File: config.mk
export PLATFORM = ihp-sg13g2
export DESIGN_NAME = stream_bit_reorder
export DESIGN_NICKNAME = d
export VERILOG_FILES = /design/src/rtl/stream_bit_reorder.sv
export SDC_FILE = /design/constraint.sdc
export NUM_CORES = 1
export LEC_CHECK = 0
export BUFFER_PORTS_ARGS = -buffer_cell sg13g2_buf_4
export CORE_MARGIN = 22
export CORE_UTILIZATION = 60
export CTS_BUF_LIST = sg13g2_buf_4 sg13g2_buf_8 sg13g2_buf_16
export DETAILED_ROUTE_END_ITERATION = 10
export PLACE_DENSITY = 0.95
export RECOVER_POWER = 25
export SYNTH_ARGS = -nofsm -noshare
export SYNTH_HDL_FRONTEND = slang
export SYNTH_SLANG_ARGS = --single-unit
File: constraint.sdc
create_clock -name clk -period 1.8 [get_ports clk]
set_clock_uncertainty 0.1 [all_clocks]
set_input_delay 0.27 -clock clk [delete_from_list [all_inputs] [get_ports clk]]
set_output_delay 0.27 -clock clk [all_outputs]
set_load 0.01 [all_outputs]
File: src/rtl/stream_bit_reorder.sv
// AXI-Stream per-lane bit reorder with a 1-cycle output register plus skid buffer.
// The reorder mode is latched on the first beat of each packet and held until TLAST.
module stream_bit_reorder_lane #(
  parameter int DATA_WIDTH  = 32,
  parameter int GROUP_WIDTH = 8
) (
  input  logic [DATA_WIDTH-1:0] din_i,
  input  logic [1:0]            mode_i,
  output logic [DATA_WIDTH-1:0] dout_o
);
  localparam int G = DATA_WIDTH / GROUP_WIDTH;

  logic [DATA_WIDTH-1:0] bit_rev, grp_rev, in_grp_rev;

  for (genvar j = 0; j < DATA_WIDTH; j++) begin : g_bit
    assign bit_rev[j] = din_i[DATA_WIDTH-1-j];
  end

  for (genvar g = 0; g < G; g++) begin : g_grp
    for (genvar b = 0; b < GROUP_WIDTH; b++) begin : g_b
      assign grp_rev[g*GROUP_WIDTH+b]    = din_i[(G-1-g)*GROUP_WIDTH+b];
      assign in_grp_rev[g*GROUP_WIDTH+b] = din_i[g*GROUP_WIDTH+GROUP_WIDTH-1-b];
    end
  end

  always_comb begin
    dout_o = din_i;
    case (mode_i)
      2'b01:   dout_o = bit_rev;
      2'b10:   dout_o = grp_rev;
      2'b11:   dout_o = in_grp_rev;
      default: dout_o = din_i;
    endcase
  end
endmodule

module stream_bit_reorder #(
  parameter int DATA_WIDTH  = 32,
  parameter int N_STREAMS   = 1,
  parameter int GROUP_WIDTH = 8
) (
  input  logic                            clk,
  input  logic                            aresetn,
  input  logic [1:0]                      MODE,
  input  logic [N_STREAMS*DATA_WIDTH-1:0] S_AXIS_TDATA,
  input  logic                            S_AXIS_TVALID,
  output logic                            S_AXIS_TREADY,
  input  logic                            S_AXIS_TLAST,
  output logic [N_STREAMS*DATA_WIDTH-1:0] M_AXIS_TDATA,
  output logic                            M_AXIS_TVALID,
  input  logic                            M_AXIS_TREADY,
  output logic                            M_AXIS_TLAST,
  output logic [1:0]                      ACTIVE_MODE,
  output logic                            PKT_ACTIVE
);
  if (DATA_WIDTH % GROUP_WIDTH != 0) begin : g_bad_group
    $error("DATA_WIDTH must be a multiple of GROUP_WIDTH");
  end

  typedef enum logic {IDLE, IN_PKT} state_t;
  typedef struct packed {
    logic                            last;
    logic [N_STREAMS*DATA_WIDTH-1:0] data;
  } beat_t;

  state_t state_q, state_d;
  logic [1:0] active_mode_q, active_mode_d;
  beat_t out_q, out_d, skid_q, skid_d, new_beat;
  logic out_vld_q, out_vld_d, skid_vld_q, skid_vld_d, ready_q, ready_d;
  logic s_fire, out_free;
  logic [1:0] eff_mode;

  logic [N_STREAMS-1:0][DATA_WIDTH-1:0] lane_in, lane_out;

  assign lane_in  = S_AXIS_TDATA;
  // First beat of a packet uses the live MODE; later beats use the latched one.
  assign eff_mode = (state_q == IDLE) ? MODE : active_mode_q;

  for (genvar i = 0; i < N_STREAMS; i++) begin : g_lane
    stream_bit_reorder_lane #(
      .DATA_WIDTH (DATA_WIDTH),
      .GROUP_WIDTH(GROUP_WIDTH)
    ) u_lane (
      .din_i (lane_in[i]),
      .mode_i(eff_mode),
      .dout_o(lane_out[i])
    );
  end

  assign new_beat = '{last: S_AXIS_TLAST, data: lane_out};
  assign s_fire   = S_AXIS_TVALID & ready_q;
  assign out_free = ~out_vld_q | M_AXIS_TREADY;

  always_comb begin
    out_d      = out_q;
    out_vld_d  = out_vld_q;
    skid_d     = skid_q;
    skid_vld_d = skid_vld_q;
    if (out_free) begin
      if (skid_vld_q) begin
        out_d      = skid_q;
        out_vld_d  = 1'b1;
        skid_vld_d = 1'b0;
      end else begin
        out_vld_d = s_fire;
        if (s_fire) out_d = new_beat;
      end
    end else if (s_fire) begin
      skid_d     = new_beat;
      skid_vld_d = 1'b1;
    end
    // Registered ready: equals ~skid_vld_q out of reset, never depends on M ready.
    ready_d = ~skid_vld_d;
  end

  always_comb begin
    state_d       = state_q;
    active_mode_d = active_mode_q;
    if (s_fire) begin
      case (state_q)
        IDLE: begin
          active_mode_d = MODE;
          state_d       = S_AXIS_TLAST ? IDLE : IN_PKT;
        end
        IN_PKT: if (S_AXIS_TLAST) state_d = IDLE;
        default: state_d = IDLE;
      endcase
    end
  end

  always_ff @(posedge clk or negedge aresetn) begin
    if (!aresetn) begin
      state_q       <= IDLE;
      active_mode_q <= 2'b00;
    end else begin
      state_q       <= state_d;
      active_mode_q <= active_mode_d;
    end
  end

  always_ff @(posedge clk or negedge aresetn) begin
    if (!aresetn) begin
      out_q      <= '0;
      out_vld_q  <= 1'b0;
      skid_q     <= '0;
      skid_vld_q <= 1'b0;
      ready_q    <= 1'b0;
    end else begin
      out_q      <= out_d;
      out_vld_q  <= out_vld_d;
      skid_q     <= skid_d;
      skid_vld_q <= skid_vld_d;
      ready_q    <= ready_d;
    end
  end

  assign S_AXIS_TREADY = ready_q;
  assign M_AXIS_TVALID = out_vld_q;
  assign M_AXIS_TDATA  = out_q.data;
  assign M_AXIS_TLAST  = out_q.last;
  assign ACTIVE_MODE   = active_mode_q;
  assign PKT_ACTIVE    = (state_q == IN_PKT);
endmodule

# Yosys cells after proc, flatten, opt, wreduce, memory -nomap -nowiden
# Index checks and enable logic that the tools add are counted.
totals:
  ramBits: 0
  output_inout_bits: 38
  romBits: 0
  regBits: 72
  latch_bits: 0
  word_cells: 28
  input_bits: 39
  n_memories: 0
op_classes:
  muxes: 8
  n_reduce_logical: 3
  eq_ne: 3
  magnitude_cmp: 0
  n_div: 0
  addsub: 0
  multipliers: 0
  bitwise_logic: 5
  shift: 0
ops:
  columns: ["operator", "n"]
  rows:
  - ["32-bit one-hot mux with 3 select lines", 1]
  - ["33-bit two-way mux", 2]
  - ["2-bit == test, second input constant", 2]
  - ["1-bit two-way mux", 4]
  - ["2-bit AND reduction", 2]
  - ["1-bit inverter", 3]
  - ["2-bit by 1-bit == test with 1-bit output, second input constant", 1]
  - ["2-bit two-way mux", 1]
  - ["2-bit nonzero test", 1]
  - ["1-bit AND", 1]
  - ["1-bit OR", 1]

# Logic depth before layout (Yosys ltp)
# Gate-level depths: netlist (run 1).
depth:
  word_depth: 5
  depth_mapped: 7
  ltp_nobuf: 4

# Cells and area by module
# Synthesis (run 1) repeated with hierarchy kept, for this count alone.
hier_totals:
  hier_cells: 236
  hier_area_um2: 7250.3
by_module_without_submodules:
  columns: ["mod", "cells_per_inst", "area_per_inst_um2", "instances", "seq_area_each_um2"]
  rows:
  - ["stream_bit_reorder", 196, 5751.6, 1, 3527.2]
  - ["stream_bit_reorder_lane", 40, 1498.7, 1, 0.0]

# Worst setup path before layout (run 1)
# No wires, ideal clock.
synth_path:
  kind: "flip-flop to flip-flop"
  from: "register state_q (netlist: PKT_ACTIVE)"
  to: "register skid_q[2] (netlist bit)"
  setup_ns: 0.130
  slack_ns: 0.626
  required_ns: 1.570
  arrival_time_ns: 0.944
  period_less_slack_ns: 1.174
  path_buffers: 2
  stages_incl_launch_ff: 7
  path_cell_list: "dfrbpq_1 -> mux2_1 -> buf_8 -> buf_16 -> mux2_2 -> mux2_1 -> o21ai_1"
synth_between:
  elab_chain_cells: 3
  elab_cells_between_ends: 5
  cone_classes: "3 x eq/ne; 2 x mux"
synth_lines:
  columns: ["item", "line", "source"]
  rows:
  - ["from (decl)", "66", "state_t state_q, state_d;"]
  - ["from (signal assigned)", "136", "state_q <= state_d;"]
  - ["2-bit two-way mux *", null, null]
  - ["2-bit == test or 2-bit by 1-bit == test with 1-bit output (tied branches)", "28", "case (mode_i)"]
  - ["32-bit one-hot mux with 3 select lines *", "28", null]
  - ["to (signal assigned)", "151", "skid_q <= skid_d;"]
  - ["to (decl)", "68", "beat_t out_q, out_d, skid_q, skid_d, new_beat;"]
# Mark *: on every way between the ends. The rest lies on a longest branch, timed or not.
# A chain may end at the register's enable or synchronous reset.

# Worst setup path after layout (run 1)
layout_path:
  from: "register state_q (netlist: PKT_ACTIVE)"
  to: "register skid_q[9] (netlist bit)"
# Same word-level chain as after synthesis.

==> metrics, run 1 <==
critical path class=reg -> reg; Static Leak=215 nW; shortest period the worst path allows=1.45 ns; crit end category=register; Gates resized, CTS repair=0; root buffer cell=buf_4; H-tree Lvls=4; I/O Pins=77; Final TNS setup=0 ns; # diodes=0; FILL cells=407; FF-to-FF End=skid_q[9]$_DFFE_PN0P_; GP Congestion=0.570; critical path startpoint=PKT_ACTIVE$_DFFE_PN0P_; Residual DRC=0; Synth cell types=19; Final Routed Wirelength=13.7 mm; crit start category=register; Final Cycle Share=80.6%; DR iter-0 viols=266; drt pass-1 iters=4; initial core utilization=62.2%; status=finished, violations left; Slew @ Worst Pin=0.377 ns; Design Area, Final=8670 sq um; DIE AREA=22,400 sq um; area occupied by multi-input gates=2620 sq um; Final Hold Viols=0; antenna violations before repair=0; CTS tree=built; P&R area growth vs syn=29.4%; R2R Setup Slk=0.35 ns; Vias=2,985; dpl hpwl=10.9 mm; DR vias/cell=6.26; DP Area=7820 sq um; core box area=10,800 sq um; DR WL/cell=28.7 um; Max-Slew Margin vs Limit=85.0%; Reg clk slew, reported paths=0.03 ns; Finish-stage setup viols=0; R2R depth=5; Syn Nets=388; number of core rows=27; failing checks=max-fanout violations; pre-CTS setup slack=0.300 ns; Post-Syn Instances=349; Clock Latency Late Sink=0.45 ns; YS warnings=1; CP max FO=8; share of cells above drive strength 1=26.2%; Synth Area per Inst=19.2 sq um; R2R Path Start=PKT_ACTIVE$_DFFE_PN0P_; CTS Buf Count=17; clk buf depth=2; sequential-to-total area share from yosys stat=52.6%; pin count of the biggest net entering global routing=17; first-pass GRT wire length=21.3 mm; Post-DRT Antenna Nets=0; total track usage=8.70%; unrepaired setup endpoints after global routing=no; Util after Layout=80.5%; vias in the first global route=3,120; Post-Syn Area=6700 sq um; Worst Setup Slack, final=0.348 ns; Setup crit end=skid_q[9]$_DFFE_PN0P_; Final Max Tran Viols=0; Power per Cell Area=736 nW/um^2; Hold WS=0.0632 ns; port buffer count=76; Final nets=510; Die H=150 um; Yosys reg bits=72; total grt overflow=0; Die Wd=150 um; critical path required time=2.02 ns; # Max-Cap Violations=0; CP arrival=1.67 ns; TritonCTS Sinks=72; max-fanout violation count=1; FF+latch area=3530 sq um; FMAX=689 MHz; worst min-delay path category=in -> reg; # Taps=0; Max VDD drop=8080 uV
## routing by layer
metal   vias up  track usage [%]  wire, um
Metal1     1522                -         -
Metal2     1364             22.4      7040
Metal3       99             13.4      6020
Metal4        0            0.127       606
Metal5        -                0         0
## cell usage in the layout (no fill, tap or decap), drive strengths merged, types with 2 or more instances in the layout
master         n
buf          143
a22oi         32
dlygate4sd3    5
inv           43
mux2          69
nand2         35
nor2           4
dfrbpq        72
o21ai         67
and2           2
## sequential cells by signal (all words and copies together) (netlist names)
name,flops
skid_q,33
M_AXIS_TDATA,32
ACTIVE_MODE,2
M_AXIS_TLAST,1
M_AXIS_TVALID,1
PKT_ACTIVE,1
S_AXIS_TREADY,1
skid_vld_q,1
## synthesized netlist by cell type
cell type  count  area, sq um
or2_1          1         9.07
nand2_1       35          254
inv_1         35          191
and2_1         2         18.1
buf_8          1         23.6
mux2_2        27          539
dfrbpq_1      72         3530
buf_1         17          123
buf_4          4         58.1
a22oi_1       32          347
buf_2          3         27.2
o21ai_1       67          608
buf_16         3          136
nor2_1         4         29.0
a221oi_1       1         14.5
mux2_1        42          762
nand3b_1       1         12.7
nand3_1        1         9.07
nand2b_2       1         14.5
## critical path, stage by stage (launching register included)
cell and delay (ns):
dfrbpq_1 0.22, mux2_1 0.27, buf_1 0.24, mux2_2 0.23
mux2_1 0.13, o21ai_1 0.11
## worst min-delay path by stage
stage                      startpoint                          to  slack, ns  cells after the start
2_1_floorplan   skid_q[0]$_DFFE_PN0P_       skid_q[0]$_DFFE_PN0P_       0.16                      2
3_5_place_dp    skid_q[5]$_DFFE_PN0P_       skid_q[5]$_DFFE_PN0P_       0.18                      2
6_report                S_AXIS_TVALID  ACTIVE_MODE[0]$_DFFE_PN0P_       0.06                      4
3_3_place_gp   skid_q[13]$_DFFE_PN0P_      skid_q[13]$_DFFE_PN0P_       0.17                      2
5_1_grt                 S_AXIS_TVALID  ACTIVE_MODE[0]$_DFFE_PN0P_       0.05                      4
4_1_cts                 S_AXIS_TVALID  ACTIVE_MODE[0]$_DFFE_PN0P_       0.04                      4
## logic make-up after synthesis
logic type | after synthesis | share of synthesized area [%]
compound gates | 100 | 14.5
buf+inv | 63 | 8.34
flops | 72 | 52.6
mux | 69 | 19.4
simple gates | 45 | 5.17
## per-stage QoR
step | std cells | power (mW)
finish | 477 | 6.38
global route | 477 | 6.65
CTS | 477 | 6.43
detailed placement | 447 | 4.49
global placement | 447 | 4.41
floorplan | 349 | 3.88
## layout make-up
| cell class | instances | share of cell area, % |
|---|---|---|
| clock inverters | 8 | 0.502 |
| repair buffers | 131 | 17.9 |
| flip-flops and latches | 72 | 40.7 |
| clock buffers | 17 | 8.53 |
| multi-input cells | 214 | 30.2 |
| inverters | 35 | 2.20 |
## where the power goes
| part | internal, mW | total (mW) | switching (mW) |
|---|---|---|---|
| Sequential | 2.90 | 3.13 | 0.223 |
| Clock | 1.37 | 1.90 | 0.536 |
| Combinational | 0.737 | 1.35 | 0.614 |
| Total | 5.01 | 6.38 | 1.37 |
## what timing repair did
| action | 4_1_cts | 5_1_grt |
|---|---|---|
| setup buffers | 0 | 0 |
| endpoints found under the hold margin | 8 | 0 |
| hold buffers | 5 | 0 |
(Power assumes the default switching activity.)
==> run 2, diff against run 1 <==
--- a/config.mk
+++ b/config.mk
@@ -7,10 +7,10 @@
 export LEC_CHECK = 0
 export BUFFER_PORTS_ARGS = -buffer_cell sg13g2_buf_4
 export CORE_MARGIN = 22
-export CORE_UTILIZATION = 60
+export CORE_UTILIZATION = 56
 export CTS_BUF_LIST = sg13g2_buf_4 sg13g2_buf_8 sg13g2_buf_16
 export DETAILED_ROUTE_END_ITERATION = 10
-export PLACE_DENSITY = 0.95
+export PLACE_DENSITY = 0.9
 export RECOVER_POWER = 25
 export SYNTH_ARGS = -nofsm -noshare
 export SYNTH_HDL_FRONTEND = slang
==> constraint.sdc (replaced) <==
create_clock -name clk -period 1.5 [get_ports clk]
set_clock_uncertainty 0.1 [all_clocks]
set_input_delay 0.225 -clock clk [delete_from_list [all_inputs] [get_ports clk]]
set_output_delay 0.225 -clock clk [all_outputs]
set_load 0.01 [all_outputs]
==> run 2 against run 1 <==
The run still ends with max-fanout violations unresolved; critical path depth grew 1; first-iteration DRC count down 18%; combinational power rose by 24%; final cell count up 0.42%; die area up 5.0%; sequential power grew 20%; sequential cell count unchanged; maximum frequency is 2.9% higher; global-route usage fell by 0.26 points; count of clock-buffer cells in the layout unchanged; critical endpoint unchanged; largest cell class unchanged.
==> metrics, run 2 (synthesized netlist as in run 1, its figures left out) <==
dpl hpwl=10.9 mm; number of core rows=28; unrepaired setup endpoints after global routing=no; Final nets=512; combinational cell fraction of total power=21.6%; Final Routed Wirelength=14.2 mm; # Max-Cap Violations=0; pre-CTS setup slack=0.101 ns; failing checks=max-fanout violations; Final Max Tran Viols=0; Die Wd=153 um; CP max FO=8; crit start category=register; CTS tree=built; Power per Cell Area=883 nW/um^2; Worst Setup Slack, final=0.0896 ns; status=finished, violations left; vias in the first global route=3,210; max reg flops=33; most frequent cells in the layout=buf_4 (78), dfrbpq_1 (72), o21ai_1 (67); # diodes=0; Overall Power=7.71 mW; Vias=3,084; critical path required time=1.71 ns; Residual DRC=0; Clk network pwr share=29.7%; critical path's largest stage delay=0.23 ns; NetSw=1.67 mW; clk buf depth=2; crit-path cells=mux2_1, buf_2, buf_4, mux2_2, mux2_1, o21ai_1; Most flops, register=skid_q; pin count of the biggest net entering global routing=17; shortest period the worst path allows=1.41 ns; CP arrival=1.62 ns; TritonCTS Sinks=72; Reg clk slew, reported paths=0.03 ns; Layout Cells excl Fill=479; critical path class=reg -> reg; first-pass GRT wire length=22.1 mm; Clock Latency Late Sink=0.45 ns; Final TNS setup=0 ns; worst min-delay path category=in -> reg; port buffer count=76; antenna violations before repair=0; Max VDD drop=7250 uV; root buffer cell=buf_4; total grt overflow=0; DR WL/cell=29.6 um; Post-DRT Antenna Nets=0; Worst path slowest cell=dfrbpq_1; Die H=153 um; H-tree Lvls=4; max-fanout violation count=1; Static Leak=260 nW; core box area=11,500 sq um; most common cell after layout, fill and taps aside=buf_4; P&R area growth vs syn=30.1%; Sequential Power Share=48.7%; most used cell, CP=mux2_1; crit end category=register; Finish-stage setup viols=0; total track usage=8.45%; DR iter-0 viols=219; I/O Pins=77; DR vias/cell=6.44; Max-Slew Margin vs Limit=86.9%; Int Power=6.03 mW; FMAX=709 MHz; GP Congestion=0.555; Final Hold Viols=0; placed cell count=448; DIE AREA=23,500 sq um; initial core utilization=58.1%; # Taps=0; Hold WS=0.0333 ns; Design Area, Final=8730 sq um; DP Area=7860 sq um; Final Cycle Share=94.0%; Slew @ Worst Pin=0.329 ns; share of cells above drive strength 1=26.9%; drt pass-1 iters=4; sw frac=21.7%; CTS Buf Count=17; setup bufs post-CTS=0; Util after Layout=75.7%
==> run 2: final timing paths <==
check	cells past startpoint	from	endpoint	slack (ns)
setup / recovery	6	PKT_ACTIVE$_DFFE_PN0P_	skid_q[9]$_DFFE_PN0P_	0.09
hold / removal	3	S_AXIS_TVALID	ACTIVE_MODE[1]$_DFFE_PN0P_	0.03
setup reg to reg	6	PKT_ACTIVE$_DFFE_PN0P_	skid_q[9]$_DFFE_PN0P_	0.09
hold reg to reg	2	skid_q[25]$_DFFE_PN0P_	skid_q[25]$_DFFE_PN0P_	0.19
max in group asynchronous	4	aresetn	M_AXIS_TDATA[27]$_DFFE_PN0P_	0.41
min in group asynchronous	2	aresetn	M_AXIS_TDATA[15]$_DFFE_PN0P_	0.35
==> run 2: timing repair <==
action                                 4_1_cts  5_1_grt
setup endpoints to repair                    0        0
endpoints found under the hold margin       14        0
resized for setup                            0        0
hold buffers                                 6        0
==> run 2: power groups by stage <==
stage	combinational (mW)	clock (mW)	sequential [mW]
after floorplan	0.906	0	3.75
after global placement	1.57	0	3.75
after detailed placement	1.63	0	3.77
after CTS	1.68	2.31	3.76
after global routing	1.81	2.40	3.81
final	1.67	2.29	3.75
==> run 2: layout make-up <==
class | instances | area, sq um
Clock buffer | 17 | 740
Clock inverter | 8 | 43.5
Fill cell | 459 | 2810
Inverter | 35 | 191
Multi-Input combinational cell | 214 | 2620
Sequential cell | 72 | 3530
Timing Repair Buffer | 133 | 1610
==> run 2: routing by layer <==
metal   wire length, um  vias up  global-route usage [%]
Metal5               12        -                       0
Metal3             6180       92                    13.1
Metal4              459        3                   0.292
Metal2             7520     1459                    21.5
Metal1                -     1530                       -
==> run 2: worst max-delay path, delay by kind of cell, from the launching register on <==
kind                   cells  cell delay [ns]
DFF                        1             0.23
muxes                      3             0.52
buffers and inverters      2             0.29
AOI/OAI and AO/OA          1             0.13
==> run 3, diff against run 2 <==
--- a/config.mk
+++ b/config.mk
@@ -10,6 +10,8 @@
 export CORE_UTILIZATION = 56
 export CTS_BUF_LIST = sg13g2_buf_4 sg13g2_buf_8 sg13g2_buf_16
 export DETAILED_ROUTE_END_ITERATION = 10
+export HOLD_SLACK_MARGIN = 0.03
+export MAX_ROUTING_LAYER = Metal4
 export PLACE_DENSITY = 0.9
 export RECOVER_POWER = 25
 export SYNTH_ARGS = -nofsm -noshare
==> run 3 against run 2 <==
The run still ends with max-fanout violations unresolved; sequential power hardly changed; sequential share of layout area is 0.076 points lower; register-to-register slack hardly changed; count of clock-buffer cells in the layout stayed put; critical path type unchanged; combinational power hardly changed; critical endpoint is now skid_q[14]$_DFFE_PN0P_; critical path depth stayed put; first-iteration DRC count is 8.2% lower; global-route usage is 3.3 points higher; via count is 0.42% lower.
==> metrics, run 3 (synthesized netlist as in run 1, its figures left out) <==
FILL cells=460; first-pass GRT wire length=22.2 mm; FMAX=710 MHz; pin count of the biggest net entering global routing=17; root buffer cell=buf_4; DR WL/cell=29.5 um; Final Routed Wirelength=14.2 mm; total track usage=11.7%; max-fanout violation count=1; R2R Setup Slk=0.09 ns; Slew @ Worst Pin=0.327 ns; DR iter-0 viols=201; CTS tree=built; initial core utilization=58.1%; most common cell after layout, fill and taps aside=buf_4; critical path's largest stage delay=0.23 ns; P&R area growth vs syn=30.4%; Vias=3,071; worst min-delay path category=in -> reg; crit end category=register; DIE AREA=23,500 sq um; Max VDD drop=7200 uV; Util after Layout=75.8%; FF-to-FF End=skid_q[14]$_DFFE_PN0P_; Reg clk slew, reported paths=0.04 ns; Final Max Tran Viols=0; area occupied by multi-input gates=2620 sq um; most used cell, CP=mux2_1; setup bufs post-CTS=0; I/O Pins=77; Max-Slew Margin vs Limit=86.9%; Final Cycle Share=93.9%; dpl hpwl=10.9 mm; Finish-stage setup viols=0; H-tree Lvls=4; CP max FO=8; total grt overflow=0; Worst Hold Launch=S_AXIS_TDATA[2]; shortest period the worst path allows=1.41 ns; most frequent cells in the layout=buf_4 (78), dfrbpq_1 (72), o21ai_1 (67); Hold WS=0.0633 ns; FF+latch area=3530 sq um; GP Congestion=0.691; Most flops, register=skid_q; Overall Power=7.70 mW; Hold Path Stages=5; R2R Path Start=PKT_ACTIVE$_DFFE_PN0P_; Die Wd=153 um; antenna violations before repair=0; Worst path slowest cell=dfrbpq_1; drt pass-1 iters=4; R2R depth=6; failing checks=max-fanout violations; critical path class=reg -> reg; Final TNS setup=0 ns; DR vias/cell=6.40; status=finished, violations left; Final nets=513; CP arrival=1.62 ns; critical path required time=1.71 ns; # Max-Cap Violations=0; crit-path cells=mux2_1, buf_2, buf_4, mux2_2, mux2_1, o21ai_1; core box area=11,500 sq um; unrepaired setup endpoints after global routing=no; # diodes=0; share of cells above drive strength 1=26.9%; Power per Cell Area=881 nW/um^2; max reg flops=33; Final Hold Viols=0; end of the worst hold path=M_AXIS_TDATA[5]$_DFFE_PN0P_; clk buf depth=2; vias in the first global route=3,227; # Taps=0; Die H=153 um; port buffer count=76; number of core rows=28; Post-DRT Antenna Nets=0; Gates resized, CTS repair=0; Clock Latency Late Sink=0.45 ns; CTS Buf Count=17; crit start category=register; Residual DRC=0; TritonCTS Sinks=72; Static Leak=259 nW; Hold Buf Count CTS=7
-- run 3: cell count changes in the layout (fill, tap and decap cells not counted) --
cell,previous run,this run
dlygate4sd3_1,6,7
-- run 3: final cells by class --
type / instances / share of cell area [%]
Clock buffer: 17 / 8.47
Inverter: 35 / 2.18
Clock inverter: 8 / 0.498
Timing Repair Buffer: 134 / 18.6
Multi-Input combinational cell: 214 / 30.0
Sequential cell: 72 / 40.3
-- run 3: worst max-delay path by stage --
stage | start | end | slack [ns] | depth (start not counted)
3_3_place_gp | M_AXIS_TREADY | skid_q[3]$_DFFE_PN0P_ | 0.18 | 7
3_5_place_dp | M_AXIS_TREADY | skid_q[31]$_DFFE_PN0P_ | 0.10 | 7
6_report | PKT_ACTIVE$_DFFE_PN0P_ | skid_q[14]$_DFFE_PN0P_ | 0.09 | 6
5_1_grt | PKT_ACTIVE$_DFFE_PN0P_ | skid_q[14]$_DFFE_PN0P_ | 0.03 | 6
4_1_cts | PKT_ACTIVE$_DFFE_PN0P_ | skid_q[14]$_DFFE_PN0P_ | 0.10 | 6
2_1_floorplan | PKT_ACTIVE$_DFFE_PN0P_ | skid_q[2]$_DFFE_PN0P_ | 0.33 | 6
-- run 3: critical path, delay by kind of cell (launching register included) --
kind	cells	cell delay [ns]
compound gates	1	0.13
buf+inv	2	0.29
flops	1	0.23
mux	3	0.52
-- run 3: report_power, final --
part | switching (mW) | internal [mW]
Combinational | 0.755 | 0.909
Clock | 0.646 | 1.64
Sequential | 0.265 | 3.48
Total | 1.67 | 6.03
-- run 3: per-layer routing --
metal | wire (um) | global-route usage (%) | share of wire, % | vias up
Metal2 | 7210 | 21.4 | 51 | 1425
Metal3 | 6190 | 13.1 | 44 | 115
Metal5 | 0 | - | 0 | -
Metal4 | 755 | 0.312 | 5.3 | 0
Metal1 | - | - | - | 1531
-- run 3: metrics by stage --
step                      instance area (sq um)  cells  setup WS (ns)
final                                      8740    480         0.0913
after global routing                       8740    480         0.0317
after CTS                                  8760    480          0.101
after detailed placement                   7860    448          0.101
after global placement                     7860    448          0.176
after floorplan                            6700    349          0.326
